==> src/rtl/aes_round_sequencer.sv <==
// ---------------------------------------------------------------------------
// aes_round_sequencer
//
// Sequences the AES-128 round datapath for the 16-bit CPU.
//
// The CPU writes a 128-bit state and a 128-bit key as 16-bit words and then
// pulses start. This block applies the initial AddRoundKey itself. It then
// hands each round to an external round unit over a req/ack handshake.
//
//   Encrypt : INIT (state ^= K0), then rounds 1..10 with op 0.
//   Decrypt : KEXP (forward key steps 1..10 with op 2, which leaves K10 in
//             the key register), then INIT (state ^= K10), then inverse
//             rounds 10..1 with op 1.
//
// The result is held in its own register, so CPU loads always see the last
// completed block.
//
// Ports
//   clk_i        clock
//   reset        synchronous, active-high reset
//   wr_en_i      CPU word write strobe (honoured only while idle)
//   wr_addr_i    0-7 state words, 8-15 key words; word 0 is bits [127:112]
//   wr_data_i    write data
//   start_i      launch an operation (sampled only while idle)
//   decrypt_i    mode, sampled with start_i (0 encrypt, 1 decrypt)
//   busy_o       operation in progress
//   done_o       one-cycle completion pulse
//   rd_addr_i    result word select; word 0 is bits [127:112]
//   rd_data_o    result word (combinational from the result register)
//   rnd_req_o    round request to the datapath
//   rnd_op_o     0 enc round, 1 dec round, 2 forward key step
//   rnd_idx_o    round number 1..10 (enc/key) or 10..1 (dec)
//   rnd_final_o  last round of the pass (no (Inv)MixColumns)
//   rnd_state_o  current state presented to the round unit
//   rnd_key_o    current round key presented to the round unit
//   rnd_ack_i    round unit result valid
//   rnd_state_i  next state from the round unit
//   rnd_key_i    next round key (forward for op 0/2, previous for op 1)
// ---------------------------------------------------------------------------
module aes_round_sequencer #(
    parameter int NUM_ROUNDS = 10,
    parameter int DW         = 16
) (
    input  logic          clk_i,
    input  logic          reset,
    input  logic          wr_en_i,
    input  logic [3:0]    wr_addr_i,
    input  logic [DW-1:0] wr_data_i,
    input  logic          start_i,
    input  logic          decrypt_i,
    output logic          busy_o,
    output logic          done_o,
    input  logic [2:0]    rd_addr_i,
    output logic [DW-1:0] rd_data_o,
    output logic          rnd_req_o,
    output logic [1:0]    rnd_op_o,
    output logic [3:0]    rnd_idx_o,
    output logic          rnd_final_o,
    output logic [127:0]  rnd_state_o,
    output logic [127:0]  rnd_key_o,
    input  logic          rnd_ack_i,
    input  logic [127:0]  rnd_state_i,
    input  logic [127:0]  rnd_key_i
);

    localparam int         NW       = 128 / DW;
    localparam logic [3:0] LAST_IDX = 4'(NUM_ROUNDS);
    localparam logic [1:0] OP_ENC   = 2'd0;
    localparam logic [1:0] OP_DEC   = 2'd1;
    localparam logic [1:0] OP_KEY   = 2'd2;

    typedef enum logic [2:0] {
        S_IDLE,
        S_KEXP,
        S_INIT,
        S_ROUND,
        S_DONE
    } state_t;

    state_t       fsm;
    logic         dec_mode;
    logic [127:0] state_reg;
    logic [127:0] key_reg;
    logic [127:0] result_reg;

    assign rnd_state_o = state_reg;
    assign rnd_key_o   = key_reg;

    // Sequencer FSM. Every handshake output is registered. This keeps req,
    // op, idx and final stable while the round unit takes its time to ack.
    // The result register is loaded on the final ack. That way the result is
    // already readable during the done_o pulse.
    always_ff @(posedge clk_i) begin
        if (reset) begin
            fsm         <= S_IDLE;
            dec_mode    <= 1'b0;
            state_reg   <= '0;
            key_reg     <= '0;
            result_reg  <= '0;
            busy_o      <= 1'b0;
            done_o      <= 1'b0;
            rnd_req_o   <= 1'b0;
            rnd_op_o    <= OP_ENC;
            rnd_idx_o   <= 4'd0;
            rnd_final_o <= 1'b0;
        end else begin
            done_o <= 1'b0;
            case (fsm)
                S_IDLE: begin
                    // A write in the start cycle lands before the INIT/KEXP
                    // cycle reads the buffers, so the new word is used.
                    if (wr_en_i) begin
                        for (int w = 0; w < NW; w++) begin
                            if (wr_addr_i[2:0] == w[2:0]) begin
                                if (wr_addr_i[3])
                                    key_reg[127-DW*w -: DW] <= wr_data_i;
                                else
                                    state_reg[127-DW*w -: DW] <= wr_data_i;
                            end
                        end
                    end
                    if (start_i) begin
                        busy_o   <= 1'b1;
                        dec_mode <= decrypt_i;
                        if (decrypt_i) begin
                            fsm         <= S_KEXP;
                            rnd_req_o   <= 1'b1;
                            rnd_op_o    <= OP_KEY;
                            rnd_idx_o   <= 4'd1;
                            rnd_final_o <= 1'b0;
                        end else begin
                            fsm <= S_INIT;
                        end
                    end
                end

                S_KEXP: begin
                    // Only the key advances; the state waits for INIT.
                    if (rnd_ack_i) begin
                        key_reg <= rnd_key_i;
                        if (rnd_idx_o == LAST_IDX) begin
                            fsm       <= S_INIT;
                            rnd_req_o <= 1'b0;
                        end else begin
                            rnd_idx_o <= rnd_idx_o + 4'd1;
                        end
                    end
                end

                S_INIT: begin
                    // The key register holds K0 (encrypt) or K10 (decrypt).
                    state_reg <= state_reg ^ key_reg;
                    fsm       <= S_ROUND;
                    rnd_req_o <= 1'b1;
                    rnd_op_o  <= dec_mode ? OP_DEC : OP_ENC;
                    rnd_idx_o <= dec_mode ? LAST_IDX : 4'd1;
                    rnd_final_o <= (LAST_IDX == 4'd1);
                end

                S_ROUND: begin
                    if (rnd_ack_i) begin
                        state_reg <= rnd_state_i;
                        key_reg   <= rnd_key_i;
                        if (rnd_final_o) begin
                            fsm         <= S_DONE;
                            rnd_req_o   <= 1'b0;
                            rnd_final_o <= 1'b0;
                            busy_o      <= 1'b0;
                            done_o      <= 1'b1;
                            result_reg  <= rnd_state_i;
                        end else if (dec_mode) begin
                            rnd_idx_o   <= rnd_idx_o - 4'd1;
                            rnd_final_o <= (rnd_idx_o == 4'd2);
                        end else begin
                            rnd_idx_o   <= rnd_idx_o + 4'd1;
                            rnd_final_o <= ((rnd_idx_o + 4'd1) == LAST_IDX);
                        end
                    end
                end

                S_DONE: begin
                    fsm <= S_IDLE;
                end

                default: begin
                    fsm <= S_IDLE;
                end
            endcase
        end
    end

    // CPU read port: select one word of the last completed result.
    always_comb begin
        rd_data_o = '0;
        for (int w = 0; w < NW; w++) begin
            if (rd_addr_i == w[2:0])
                rd_data_o = result_reg[127-DW*w -: DW];
        end
    end

endmodule

==> config.mk <==
export PLATFORM = ihp-sg13g2
export DESIGN_NAME = aes_round_sequencer
export DESIGN_NICKNAME = d
export VERILOG_FILES = /design/src/rtl/aes_round_sequencer.sv
export SDC_FILE = /design/constraint.sdc
export NUM_CORES = 1
export LEC_CHECK = 0
export BUFFER_PORTS_ARGS = -buffer_cell sg13g2_buf_1
export CAP_MARGIN = 20
export CORE_MARGIN = 20
export CORE_UTILIZATION = 45
export CTS_BUF_LIST = sg13g2_buf_8
export DETAILED_ROUTE_END_ITERATION = 12
export PLACE_DENSITY = 0.73
export SETUP_SLACK_MARGIN = 0.15
export SLEW_MARGIN = 5
export SYNTH_ARGS = -nofsm -noshare
export SYNTH_HDL_FRONTEND = slang
export SYNTH_SLANG_ARGS = --single-unit
==> constraint.sdc <==
create_clock -name clk_i -period 1.9 [get_ports clk_i]
set_clock_uncertainty 0.05 [all_clocks]
set_input_delay 0.475 -clock clk_i [delete_from_list [all_inputs] [get_ports clk_i]]
set_output_delay 0.475 -clock clk_i [all_outputs]
set_load 0.005 [all_outputs]
==> results by stage, run 1 <==
Timing:
- The max-slew violation count is 0.
- The number of setup violations in the final report is 0.
- The worst hold slack after final layout is 0.255 ns.
- The routed design could run at a clock period as short as 1.84 ns.
- The worst pin sits at a relative slew slack of 0.806.
- The upper clock frequency limit is 543 MHz.
- The total count of hold-check failures in the final report came to 0.
- The max-fanout violation count came to 0.
- Setup repair after global routing could not meet its margin everywhere.
- The final critical-path share of the clock period is 0.970.
- The transition time at the pin with the least slew margin is 0.488 ns.

GRT:
- The first-pass GRT wire length is 198 mm.
- Across every metal layer, demand over resource in global routing totals 0.155.
- The remaining global-route overflow is 0.
- The pin count of the biggest net entering global routing is 9.
- The initial antenna violation count is 0.
- The via count of the first global-routing pass was 22500.

Pwr:
- The total internal power is 16.3 mW.
- The worst supply voltage drop on vdd is 7.80 mV.
- In this run the power density over the cells is 423 mW/mm².
- Of the total power, combinational logic draws 0.194.
- The total power after layout is 21.5 mW.
- Of the total power, the share spent switching nets is 0.242.
- The proportion of power drawn by the clock network is 0.223.
- For this design the total switching power over the nets is 5.20 mW.
- The share of total power dissipated in sequential elements is 0.583.
- The cell leakage power is 2720 nW.

CTS:
- For this design, the sink count on the clock tree is 398.
- The number of hold buffers added after CTS was 0.
- The clock root buffer is sg13g2_buf_8.
- The clock network latency to the later pin of the worst-skew pair is 0.35 ns.
- The maximum clock path buffer count is 3.
- The level count of the clock H-tree is 3.
- The number of clock buffers added by TritonCTS is 59.
- The clock input transition at the sequential cells of the worst setup and hold paths is 0.03 ns.
- The TritonCTS clock tree is built.

Routing:
- After detailed routing, the number of remaining DRC violations is 0.
- Dividing the detail-routed via count by the number of cells gives 6.21.
- The detail route stage leaves a number of antenna-violating nets equal to 0.
- Summed over all layers, the routed wires come to 146 mm.
- The detailed router finished its first iteration with 2252 violations.
- For this block, the via count after detailed routing is 23500.
- The first detailed-routing pass ran for 5 iterations.
- The final routed wire length divided by cell count is 38.5 µm.

Run:
- The max-capacitance violation count is 0.

Die:
- The effective utilization at floorplan is 0.459.
- During tapcell insertion the tool placed 0 well taps.
- The top-level port count is 567.
- The initialized floorplan defines 79 standard-cell rows.
- The region available for standard cell placement spans 0.0907 mm².
- The floorplan die width is 344 µm.
- The die covers 0.119 mm².
- From bottom edge to top edge, the die measures 344 µm.

Layout:
- The final layout net count is 4057.
- The finished cells cover 0.0508 mm².
- The antenna diode count is 0.
- From synthesis to final layout, the design area changed by 21.8%.
- The utilization of the core after routing is 0.560.
- The proportion of layout cells with a drive suffix above 1 is 0.0805.

Synthesis:
- The synthesized design contains 398 register bits.
- In this run the mean area of a mapped cell was 16.1 µm².
- The number of different library cells in the post-synthesis netlist is 31.
- For this run, the number of Yosys warnings is 1.
- The cell count after synthesis came out at 2596.
- The share of synthesized area occupied by flip-flops and latches is 0.468.
- The synthesized netlist occupies a cell area of 0.0417 mm².

Placement:
- The placed standard-cell area is 0.0488 mm².
- The placer congestion estimate is 0.597.
- The half-perimeter wire length after placement is 120 mm.
- The count of port buffers added during placement is 566.

Worst setup path:
- The highest fanout seen on the critical path is 6.
- STA classifies the critical path startpoint as an input port.
- STA classifies the critical path endpoint as an output port.
- The critical path start-end classification is input port to output port.
- The data required time of the worst path is 1.37 ns.
- The critical path arrival is 1.32 ns.

Hold path:
- The tightest min-delay check is of the register to register type.

Status:
- The run finished with clean final reports.
-- per-stage QoR --
step | setup slack, ns | std cells | TNS [ns]
floorplan | 0.191 | 2993 | 0
global placement | -0.0704 | 3701 | -0.122
detailed placement | -0.0913 | 3702 | -0.142
CTS | 0.0757 | 3775 | 0
global route | 0.0352 | 3778 | 0
finish | 0.0578 | 3778 | 0
-- power groups by stage --
stage                     Combinational (mW)  Sequential [mW]  Clock [mW]
after CTS                               4.08             12.5        4.74
after floorplan                         2.51             12.5           0
after global placement                  4.00             12.6           0
after global routing                    4.51             12.6        5.04
final                                   4.16             12.5        4.78
after detailed placement                4.03             12.6           0
-- critical path, cell delays in order --
cell	delay, ns
sg13g2_buf_16	0.06
sg13g2_buf_16	0.07
sg13g2_buf_8	0.06
sg13g2_mux2_1	0.16
sg13g2_a221oi_1	0.14
sg13g2_a21o_1	0.11
sg13g2_o21ai_1	0.12
sg13g2_buf_2	0.12
-- placed cells by master, fill, tap and decap left out, types with 2 or more instances in the layout --
master | netlist | routed
sg13g2_buf_1 | 76 | 808
sg13g2_and2_1 | 149 | 148
sg13g2_a21o_1 | 133 | 133
sg13g2_o21ai_1 | 143 | 143
sg13g2_a21oi_1 | 285 | 284
sg13g2_or3_2 | 0 | 2
sg13g2_inv_1 | 6 | 7
sg13g2_tiehi | 1 | 398
sg13g2_buf_2 | 64 | 110
sg13g2_nand2b_1 | 10 | 9
sg13g2_buf_4 | 62 | 18
sg13g2_nor2b_2 | 4 | 5
sg13g2_nor3_1 | 241 | 241
sg13g2_or3_1 | 10 | 8
sg13g2_or2_1 | 5 | 5
sg13g2_and3_1 | 3 | 3
sg13g2_nor3_2 | 30 | 30
sg13g2_buf_16 | 9 | 5
sg13g2_dfrbpq_1 | 398 | 398
sg13g2_nor2_1 | 277 | 270
sg13g2_mux2_1 | 23 | 22
sg13g2_a22oi_1 | 147 | 147
sg13g2_buf_8 | 64 | 117
sg13g2_nor2_2 | 3 | 10
sg13g2_a221oi_1 | 15 | 15
sg13g2_nand2_1 | 280 | 279
sg13g2_mux4_1 | 16 | 16
sg13g2_nor2b_1 | 138 | 137
-- cells in the mapped netlist --
cell type,number,area [µm²]
sg13g2_a21o_1,133,1690
sg13g2_a21oi_1,285,2590
sg13g2_a221oi_1,15,218
sg13g2_a22oi_1,147,1590
sg13g2_and2_1,149,1350
sg13g2_and3_1,3,38.1
sg13g2_buf_1,76,552
sg13g2_buf_16,9,408
sg13g2_buf_2,64,581
sg13g2_buf_4,62,900
sg13g2_buf_8,64,1510
sg13g2_dfrbpq_1,398,19500
sg13g2_inv_1,6,32.7
sg13g2_mux2_1,23,417
sg13g2_mux4_1,16,610
sg13g2_nand2_1,280,2030
sg13g2_nand2b_1,10,90.7
sg13g2_nor2_1,277,2010
sg13g2_nor2_2,3,32.7
sg13g2_nor2b_1,138,1250
sg13g2_nor2b_2,4,50.8
sg13g2_nor3_1,241,2190
sg13g2_nor3_2,30,490
sg13g2_nor4_1,1,10.9
sg13g2_nor4_2,1,21.8
sg13g2_o21ai_1,143,1300
sg13g2_or2_1,5,45.4
sg13g2_or3_1,10,127
sg13g2_or4_1,1,14.5
sg13g2_tiehi,1,7.26
sg13g2_xnor2_1,1,14.5
-- layer usage --
metal	wire length (µm)	global-route usage	vias up
Metal1	-	-	11200
Metal4	10500	0.0111	57
Metal3	69200	0.266	1199
Metal2	65100	0.351	11000
Metal5	858	0.00188	-
-- repair_timing --
item | 4_1_cts | 5_1_grt
resized for setup | 36 | 31
pin swaps | 7 | 13
setup buffers | 6 | 3
endpoints found under the setup margin | 27 | 182
-- cells by family (layout without fill, tap and decap cells) --
logic type      after synthesis  count (layout)  synth area share
simple gates               1153            1153             0.234
compound gates              723             723             0.177
flops                       398             398             0.468
xor+xnor                      1               1          0.000348
other cells                   1             398          0.000174
buf+inv                     281            1066            0.0956
mux                          39              39            0.0246
-- path summary, 6_finish.rpt --
check | from | end | slack [ns] | cells after the start
setup / recovery | rd_addr_i[2] | rd_data_o[6] | 0.06 | 8
setup reg to reg | fsm[2] | rnd_state_o[108] | 0.19 | 6
hold reg to reg | result_reg[49] | result_reg[49] | 0.25 | 2
hold / removal | result_reg[49] | result_reg[49] | 0.25 | 2
-- layout make-up --
class                           count  area [µm²]
Fill cell                        5107       40000
Sequential cell                   398       19500
Multi-Input combinational cell   1916       18200
Timing Repair Buffer              993        8580
Tie cell                          398        2890
Clock buffer                       65        1530
Inverter                            6        34.5
Clock inverter                      2        10.9
No activity file was read; power rests on OpenSTA's default activity.
==> run 2: changes to the inputs <==
--- a/config.mk
+++ b/config.mk
@@ -9,10 +9,9 @@
 export CAP_MARGIN = 20
 export CORE_MARGIN = 20
 export CORE_UTILIZATION = 45
-export CTS_BUF_LIST = sg13g2_buf_8
 export DETAILED_ROUTE_END_ITERATION = 12
 export PLACE_DENSITY = 0.73
-export SETUP_SLACK_MARGIN = 0.15
+export SETUP_SLACK_MARGIN = 0.5
 export SLEW_MARGIN = 5
 export SYNTH_ARGS = -nofsm -noshare
 export SYNTH_HDL_FRONTEND = slang
==> constraint.sdc (replaced) <==
create_clock -name clk_i -period 2.2 [get_ports clk_i]
set_clock_uncertainty 0.05 [all_clocks]
set_input_delay 0.55 -clock clk_i [delete_from_list [all_inputs] [get_ports clk_i]]
set_output_delay 0.55 -clock clk_i [all_outputs]
set_load 0.005 [all_outputs]
==> run 2 against run 1 <==
  * Clock-buffer cell count stayed put
  * Largest cell class unchanged
  * Critical path depth is 2 lower
  * Non-clock buffer count is 15 lower
  * Hold slack worse by 0.0036 ns
  * Critical endpoint is now rd_data_o[12]
  * Critical path type unchanged
  * Routed wire length is 1.2% lower
==> results by stage, run 2 (synthesis results as in run 1) <==
Layout:
- Once layout is complete, the cells apart from fillers number 3762.
- Of the cells placed in the final design, the portion with a size suffix greater than 1 is 0.0720.
- After routing the design area is 0.0518 mm².
- The final layout net count is 4042.
- The repair_antennas step left the layout with diodes totalling 0.
- In the layout the commonest cells are 839 x sg13g2_buf_1, 398 x sg13g2_tiehi, 397 x sg13g2_dfrbpq_1.
- For this run, the share of the core covered by cells in the final layout is 0.571.
- Compared with the post-synthesis result, the final layout area differs by 24.3%.
- The most frequent standard cell in the layout excluding fill and tap cells is sg13g2_buf_1.

Timing:
- The total count of hold-check failures in the final report is 0.
- The max-fanout violation count is 0.
- Based on the critical path, the design can be clocked at up to 510 MHz.
- Of the available clock period, the critical path in the final layout requires 0.892.
- The worst relative slew slack is 0.837.
- Setup violations remaining at the end of the flow were counted as 0.
- Setup repair after global routing could not meet its margin everywhere.
- The max-slew violation count was 0.
- Adding up every negative setup slack in the final design gives 0 ns.
- The minimum period implied by the final worst setup slack is 1.96 ns.
- Final hold analysis gives a worst-case slack of 0.251 ns.
- For the pin with the worst max-slew slack, the measured transition is 0.408 ns.
- The final critical-path setup slack is 0.238 ns.

Worst setup path:
- In this run the critical register-to-register path is launched from fsm[0].
- The cell depth of the worst flop-to-flop path is 8.
- STA classifies the critical path endpoint as an output port.
- STA puts the critical path data arrival time at 1.36 ns.
- The data required time of the worst path is 1.60 ns.
- The type of element launching the critical path is an input port.
- In this run the critical register-to-register path is captured at rnd_key_o[116].
- The critical path in this run is classified as input port to output port.
- Across all register-to-register paths, the minimum setup slack is 0.53 ns.
- In this run the worst path has a maximum fanout of 8.

Routing:
- The routed via count is 23100.
- In the detailed route, the total length drawn on Metal4 is 10.4 mm.
- Detailed routing placed a total of 68.0 mm of wire on Metal3.
- The wire length on Metal2 is 64.2 mm.
- The post-detailed-route via-to-cell ratio is 6.15.
- In this run the remaining antenna-violating nets after routing total 0.
- For this block, the initial DRC count from the detailed router was 1793.
- The DRC violations left is 0.
- The routed design has 144 mm of wire.
- The final routed wire length divided by cell count is 38.2 µm.
- The highest metal layer carrying signal wires in the routed design is Metal5.
- The number of optimization iterations in the first detailed-route pass is 5.

Placement:
- At the placement stage, the worst setup path has a slack of 0.0484 ns.
- The placed standard-cell area is 0.0481 mm².
- The count of port buffers added during placement is 566.
- The total instance count after detailed placement is 3682.
- The HPWL after detailed placement is 118 mm.
- The placer congestion estimate is 0.597.

GRT:
- The via count of the first global-routing pass came to 22200.
- The first global-routing pass estimated 195 mm of wire.
- For this run, the total global-route usage over all layers was measured as 0.152.
- The pin count of the biggest net entering global routing is 9.
- Global routing finished with a remaining overflow of 0.
- The initial antenna violation count was 0.

CTS:
- The TritonCTS clock tree is built.
- The total clock buffers created by CTS is 59.
- The longest clock path from root to sink contains 3 buffers.
- Clock tree synthesis found a total of 398 sinks.
- The H-tree was split into 3 levels.
- After clock tree synthesis, the clock-pin slew on the worst setup and hold paths is 0.02 ns.
- The clock root buffer is sg13g2_buf_16.
- The clock network latency to the later pin of the worst-skew pair is 0.29 ns.

Die:
- The effective utilization at floorplan is 0.459.
- The full die area is 0.119 mm².
- The floorplan step set the die width to 344 µm.
- The floorplan has 79 rows.
- The top-level port count is 567.
- The placeable core area is 0.0907 mm².
- The chip height is 344 µm.
- The number of tapcells is 0.

Pwr:
- The worst supply voltage drop on vdd is 10.4 mV.
- The cell leakage power is 2690 nW.
- The total power after layout is 20.9 mW.
- The areal power density over the cells is 403 mW/mm².

Hold path:
- The path with the worst hold slack has its endpoint at result_reg[35].
- The worst hold path class is register to register.
- Counting instances, the worst hold path has a depth of 2.
- The start point of the worst hold path is result_reg[35].

Run:
- The max-capacitance violation count is 0.

Status:
- The flow ran to the end, and the final reports show no timing, DRC or antenna violations.
-- run 2: cell types whose count changed in the layout (fill, tap and decap cells not counted), sizes merged --
cell,change
inv,-1
buf,-15
-- run 2: how the worst max path moves through the flow --
| stage | startpoint | end | slack (ns) | cells past startpoint |
|---|---|---|---|---|
| 2_1_floorplan | rd_addr_i[2] | rd_data_o[14] | 0.48 | 7 |
| 3_3_place_gp | rd_addr_i[2] | rd_data_o[9] | 0.06 | 6 |
| 3_5_place_dp | rd_addr_i[2] | rd_data_o[15] | 0.05 | 5 |
| 4_1_cts | rd_addr_i[2] | rd_data_o[6] | 0.28 | 7 |
| 5_1_grt | rd_addr_i[2] | rd_data_o[15] | 0.25 | 6 |
| 6_report | rd_addr_i[2] | rd_data_o[12] | 0.24 | 6 |
-- run 2: final cells by class --
cell class	count	area, µm²
Sequential cell	398	19500
Timing Repair Buffer	978	8130
Fill cell	5042	38900
Inverter	6	45.4
Tie cell	398	2890
Clock buffer	65	2950
Clock inverter	1	7.26
Multi-Input combinational cell	1916	18300
-- run 2: repair_timing --
item | 4_1_cts | 5_1_grt
gates resized for setup | 63 | 49
setup endpoints to repair | 168 | 248
setup buffers | 7 | 7
hold buffers | 0 | 0
pin swaps | 15 | 16
-- run 2: routing by layer --
layer,vias to the layer above,track usage
Metal5,-,0.00364
Metal1,11200,-
Metal4,59,0.0144
Metal3,1069,0.260
Metal2,10800,0.338
-- run 2: power by group --
group,switching [mW],internal (mW)
Combinational,2.18,1.28
Sequential,0.322,10.5
Clock,2.29,4.29
-- run 2: worst max-delay path, cell delays in order --
cell,delay [ns]
sg13g2_buf_16,0.07
sg13g2_buf_16,0.08
sg13g2_nor2_2,0.13
sg13g2_a221oi_1,0.15
sg13g2_o21ai_1,0.24
sg13g2_buf_1,0.14
==> run 3: changes to the inputs <==
--- a/config.mk
+++ b/config.mk
@@ -5,11 +5,13 @@
 export SDC_FILE = /design/constraint.sdc
 export NUM_CORES = 1
 export LEC_CHECK = 0
-export BUFFER_PORTS_ARGS = -buffer_cell sg13g2_buf_1
+export BUFFER_PORTS_ARGS = -buffer_cell sg13g2_buf_4
 export CAP_MARGIN = 20
 export CORE_MARGIN = 20
 export CORE_UTILIZATION = 45
+export CTS_BUF_LIST = sg13g2_buf_4 sg13g2_buf_8 sg13g2_buf_16
 export DETAILED_ROUTE_END_ITERATION = 12
+export GPL_TIMING_DRIVEN = 0
 export PLACE_DENSITY = 0.73
 export SETUP_SLACK_MARGIN = 0.5
 export SLEW_MARGIN = 5
==> run 3 against run 2 <==
  * Critical path depth up 5
  * Non-clock buffer count up 68
  * Register-to-register slack about the same
  * Via count up 6.0%
  * Combinational power up 41%
  * Utilization up 8.6 points
==> results by stage, run 3 (synthesis results as in run 1) <==
Routing:
- After detailed routing, the average wire length per cell comes to 43.0 µm.
- The detailed router finished its first iteration with 2313 violations.
- For this run, design rule violations remaining after detail routing come to 0.
- The routed design has 165 mm of wire.
- The post-detailed-route via-to-cell ratio is 6.40.
- The number of optimization iterations in the first detailed-route pass is 5.
- The routed via count is 24500.
- The number of nets still failing antenna checks after routing is 0.

Run:
- The max-capacitance violation count is 0.

Layout:
- The area of the multi-input gates is 0.0185 mm².
- 0 antenna diodes ended up in the layout.
- The most frequent standard cell in the layout excluding fill and tap cells is sg13g2_buf_4.
- Of the cells placed in the final design, the portion with a size suffix greater than 1 is 0.279.
- The count of fill cells added during filler insertion is 4512.
- The final layout net count is 4110.
- The combined flip-flop and latch cell area is 0.0195 mm².
- The area added between synthesis and finish is 42.9%.
- The library cells used most frequently in the layout, excluding fill and tap cells, are 627 x sg13g2_buf_4, 398 x sg13g2_dfrbpq_1, 398 x sg13g2_tiehi.

Die:
- The floorplan step defined a die boundary enclosing 0.119 mm².
- The floorplan step set the die width to 344 µm.
- The effective utilization at floorplan is 0.459.
- In this run the vertical extent of the chip is 344 µm.
- The number of tapcells is 0.
- The floorplan has 79 rows.
- 567 I/O pins were placed.
- The placeable core area is 0.0907 mm².

Timing:
- Setup repair after global routing could not meet its margin everywhere.
- The max-fanout violation count is 0.
- The worst hold slack after final layout is 0.250 ns.
- The number of setup violations in the final report is 0.
- In the finished design, the share of the clock period the worst path needs comes to 0.976.
- The max-slew violation count came to 0.
- The total count of hold-check failures in the final report is 0.
- The minimum period implied by the final worst setup slack is 2.15 ns.
- The final critical-path setup slack is 0.0536 ns.
- Adding up every negative setup slack in the final design gives 0 ns.
- Timing would allow up to 466 MHz.
- The transition time at the pin with the least slew margin is 0.616 ns.
- The worst relative slew slack is 0.754.

CTS:
- The clock network latency to the later pin of the worst-skew pair is 0.29 ns.
- The total clock buffers created by CTS is 59.
- The H-tree generated during clock tree synthesis spans 3 levels.
- The hold-fix buffer count after cts is 0.
- Clock tree synthesis selected as its root buffer the cell sg13g2_buf_16.
- The TritonCTS clock tree is built.
- The clock input transition at the sequential cells of the worst setup and hold paths is 0.03 ns.
- The longest clock path from root to sink contains 3 buffers.
- The number of clock sinks is 398.

Worst setup path:
- The worst register-to-register path begins at fsm[2].
- The critical path goes through buf_16, buf_16, buf_16, buf_16, buf_16, buf_2, buf_16, a221oi_1, a21oi_1, or2_1, buf_4.
- The minimum setup slack among reg-to-reg paths is 0.54 ns.
- The cell depth of the worst flop-to-flop path is 15.
- On the worst path, the slowest cell contributes a delay of 0.17 ns.
- The type of element launching the critical path is an input port.
- Data on the critical path arrives at its endpoint at 1.55 ns.
- The critical register-to-register path endpoint is rnd_state_o[70].
- The critical path start-end classification is input port to output port.
- The highest fanout seen on the critical path is 7.
- The worst setup path is captured at an output port.
- The slowest stage of the critical path is the sg13g2_or2_1 cell.
- Data on the critical path is required at its endpoint by 1.60 ns.
- Tracing the worst setup path back leads to its startpoint at rd_addr_i[2].
- In this design, the critical path's most frequently occurring cell is sg13g2_buf_16.

Placement:
- The pre-CTS worst setup slack is -0.338 ns.
- At the end of routability-driven placement, the weighted congestion stood at 0.614.
- Buffers placed on the I/O ports in this run total 557.
- Summed over all nets, the half-perimeter wirelength after detailed placement is 131 mm.

GRT:
- The initial antenna violation count was 0.
- The pin count of the biggest net entering global routing is 11.
- The via count of the first global-routing pass is 23700.
- Summed over all layers, the global routing overflow is 0.
- The global-route usage over all layers is 0.175.
- The first global-routing pass estimated 221 mm of wire.

Pwr:
- The net switching power is 5.28 mW.
- The internal power of the cells totals 17.1 mW.
- The share of total power dissipated in combinational logic is 0.217.
- In this run the power density over the cells is 376 mW/mm².
- Of the total power, the clock network draws 0.297.
- The net switching fraction of the power is 0.236.
- The total power after layout is 22.4 mW.
- IR analysis of the VDD net gives a maximum drop of 10.1 mV.
- The cell leakage power is 2450 nW.
- The share of total power dissipated in sequential elements is 0.485.

Hold path:
- Counting instances, the worst hold path has a depth of 2.
- The end point of the worst hold path is result_reg[40].
- The worst hold path begins at result_reg[40].
- The worst hold path class is register to register.

Status:
- The flow ran to the end, and the final reports show no timing, DRC or antenna violations.
[run 3: changes by cell type in the layout (fill, tap and decap cells not counted), moves of 7 or more]
cell	previous run	this run
sg13g2_buf_4	20	627
sg13g2_buf_2	89	122
sg13g2_a21oi_1	283	251
sg13g2_mux2_1	22	15
sg13g2_buf_16	76	104
sg13g2_buf_1	839	143
sg13g2_a21oi_2	2	34
sg13g2_mux2_2	1	8
sg13g2_buf_8	19	115
[run 3: worst max-delay path by stage]
| stage | end | slack [ns] |
|---|---|---|
| 2_1_floorplan | rd_data_o[14] | 0.48 |
| 3_3_place_gp | rd_data_o[15] | 0.07 |
| 3_5_place_dp | rd_data_o[15] | -0.34 |
| 4_1_cts | rd_data_o[7] | 0.09 |
| 5_1_grt | rd_data_o[7] | 0.04 |
| 6_report | rd_data_o[14] | 0.05 |
[run 3: area by class of cell]
| type | count | share of cell area |
|---|---|---|
| Buffer | 275 | 0.0793 |
| Clock buffer | 65 | 0.0495 |
| Clock inverter | 1 | 0.000122 |
| Inverter | 6 | 0.000670 |
| Multi-Input combinational cell | 1916 | 0.310 |
| Sequential cell | 398 | 0.327 |
| Tie cell | 398 | 0.0485 |
| Timing Repair Buffer | 771 | 0.185 |
[run 3: power groups by stage]
stage	registers [mW]	logic [mW]	clock network, mW
floorplan	10.8	2.19	0
global placement	10.9	4.11	0
detailed placement	10.9	4.38	0
CTS	10.9	4.57	6.58
global route	10.9	5.13	6.86
finish	10.9	4.87	6.66
[run 3: repair_timing]
action,4_1_cts,5_1_grt
pin swaps,15,37
setup buffers,14,12
gates resized for setup,209,160
endpoints found under the hold margin,0,0
endpoints found under the setup margin,389,333
[run 3: metal layers]
metal	wire length, µm	vias up	global-route usage
Metal3	75400	1427	0.289
Metal5	780	-	0.00156
Metal4	14800	50	0.0307
Metal1	-	11400	-
Metal2	73800	11700	0.389
[run 3: stage by stage]
stage,cell area (µm²),utilization,instances
2_1_floorplan,44800,-,2993
3_3_place_gp,52800,0.582,3550
3_5_place_dp,54200,0.597,3735
4_1_cts,58400,0.644,3815
5_1_grt,59600,0.657,3830
6_report,59600,0.657,3830
[run 3: worst max-delay path, delay by kind of cell]
kind	cells	cell delay, ns
AOI/OAI and AO/OA	2	0.19
buffers and inverters	8	0.63
and+or+nand+nor	1	0.17
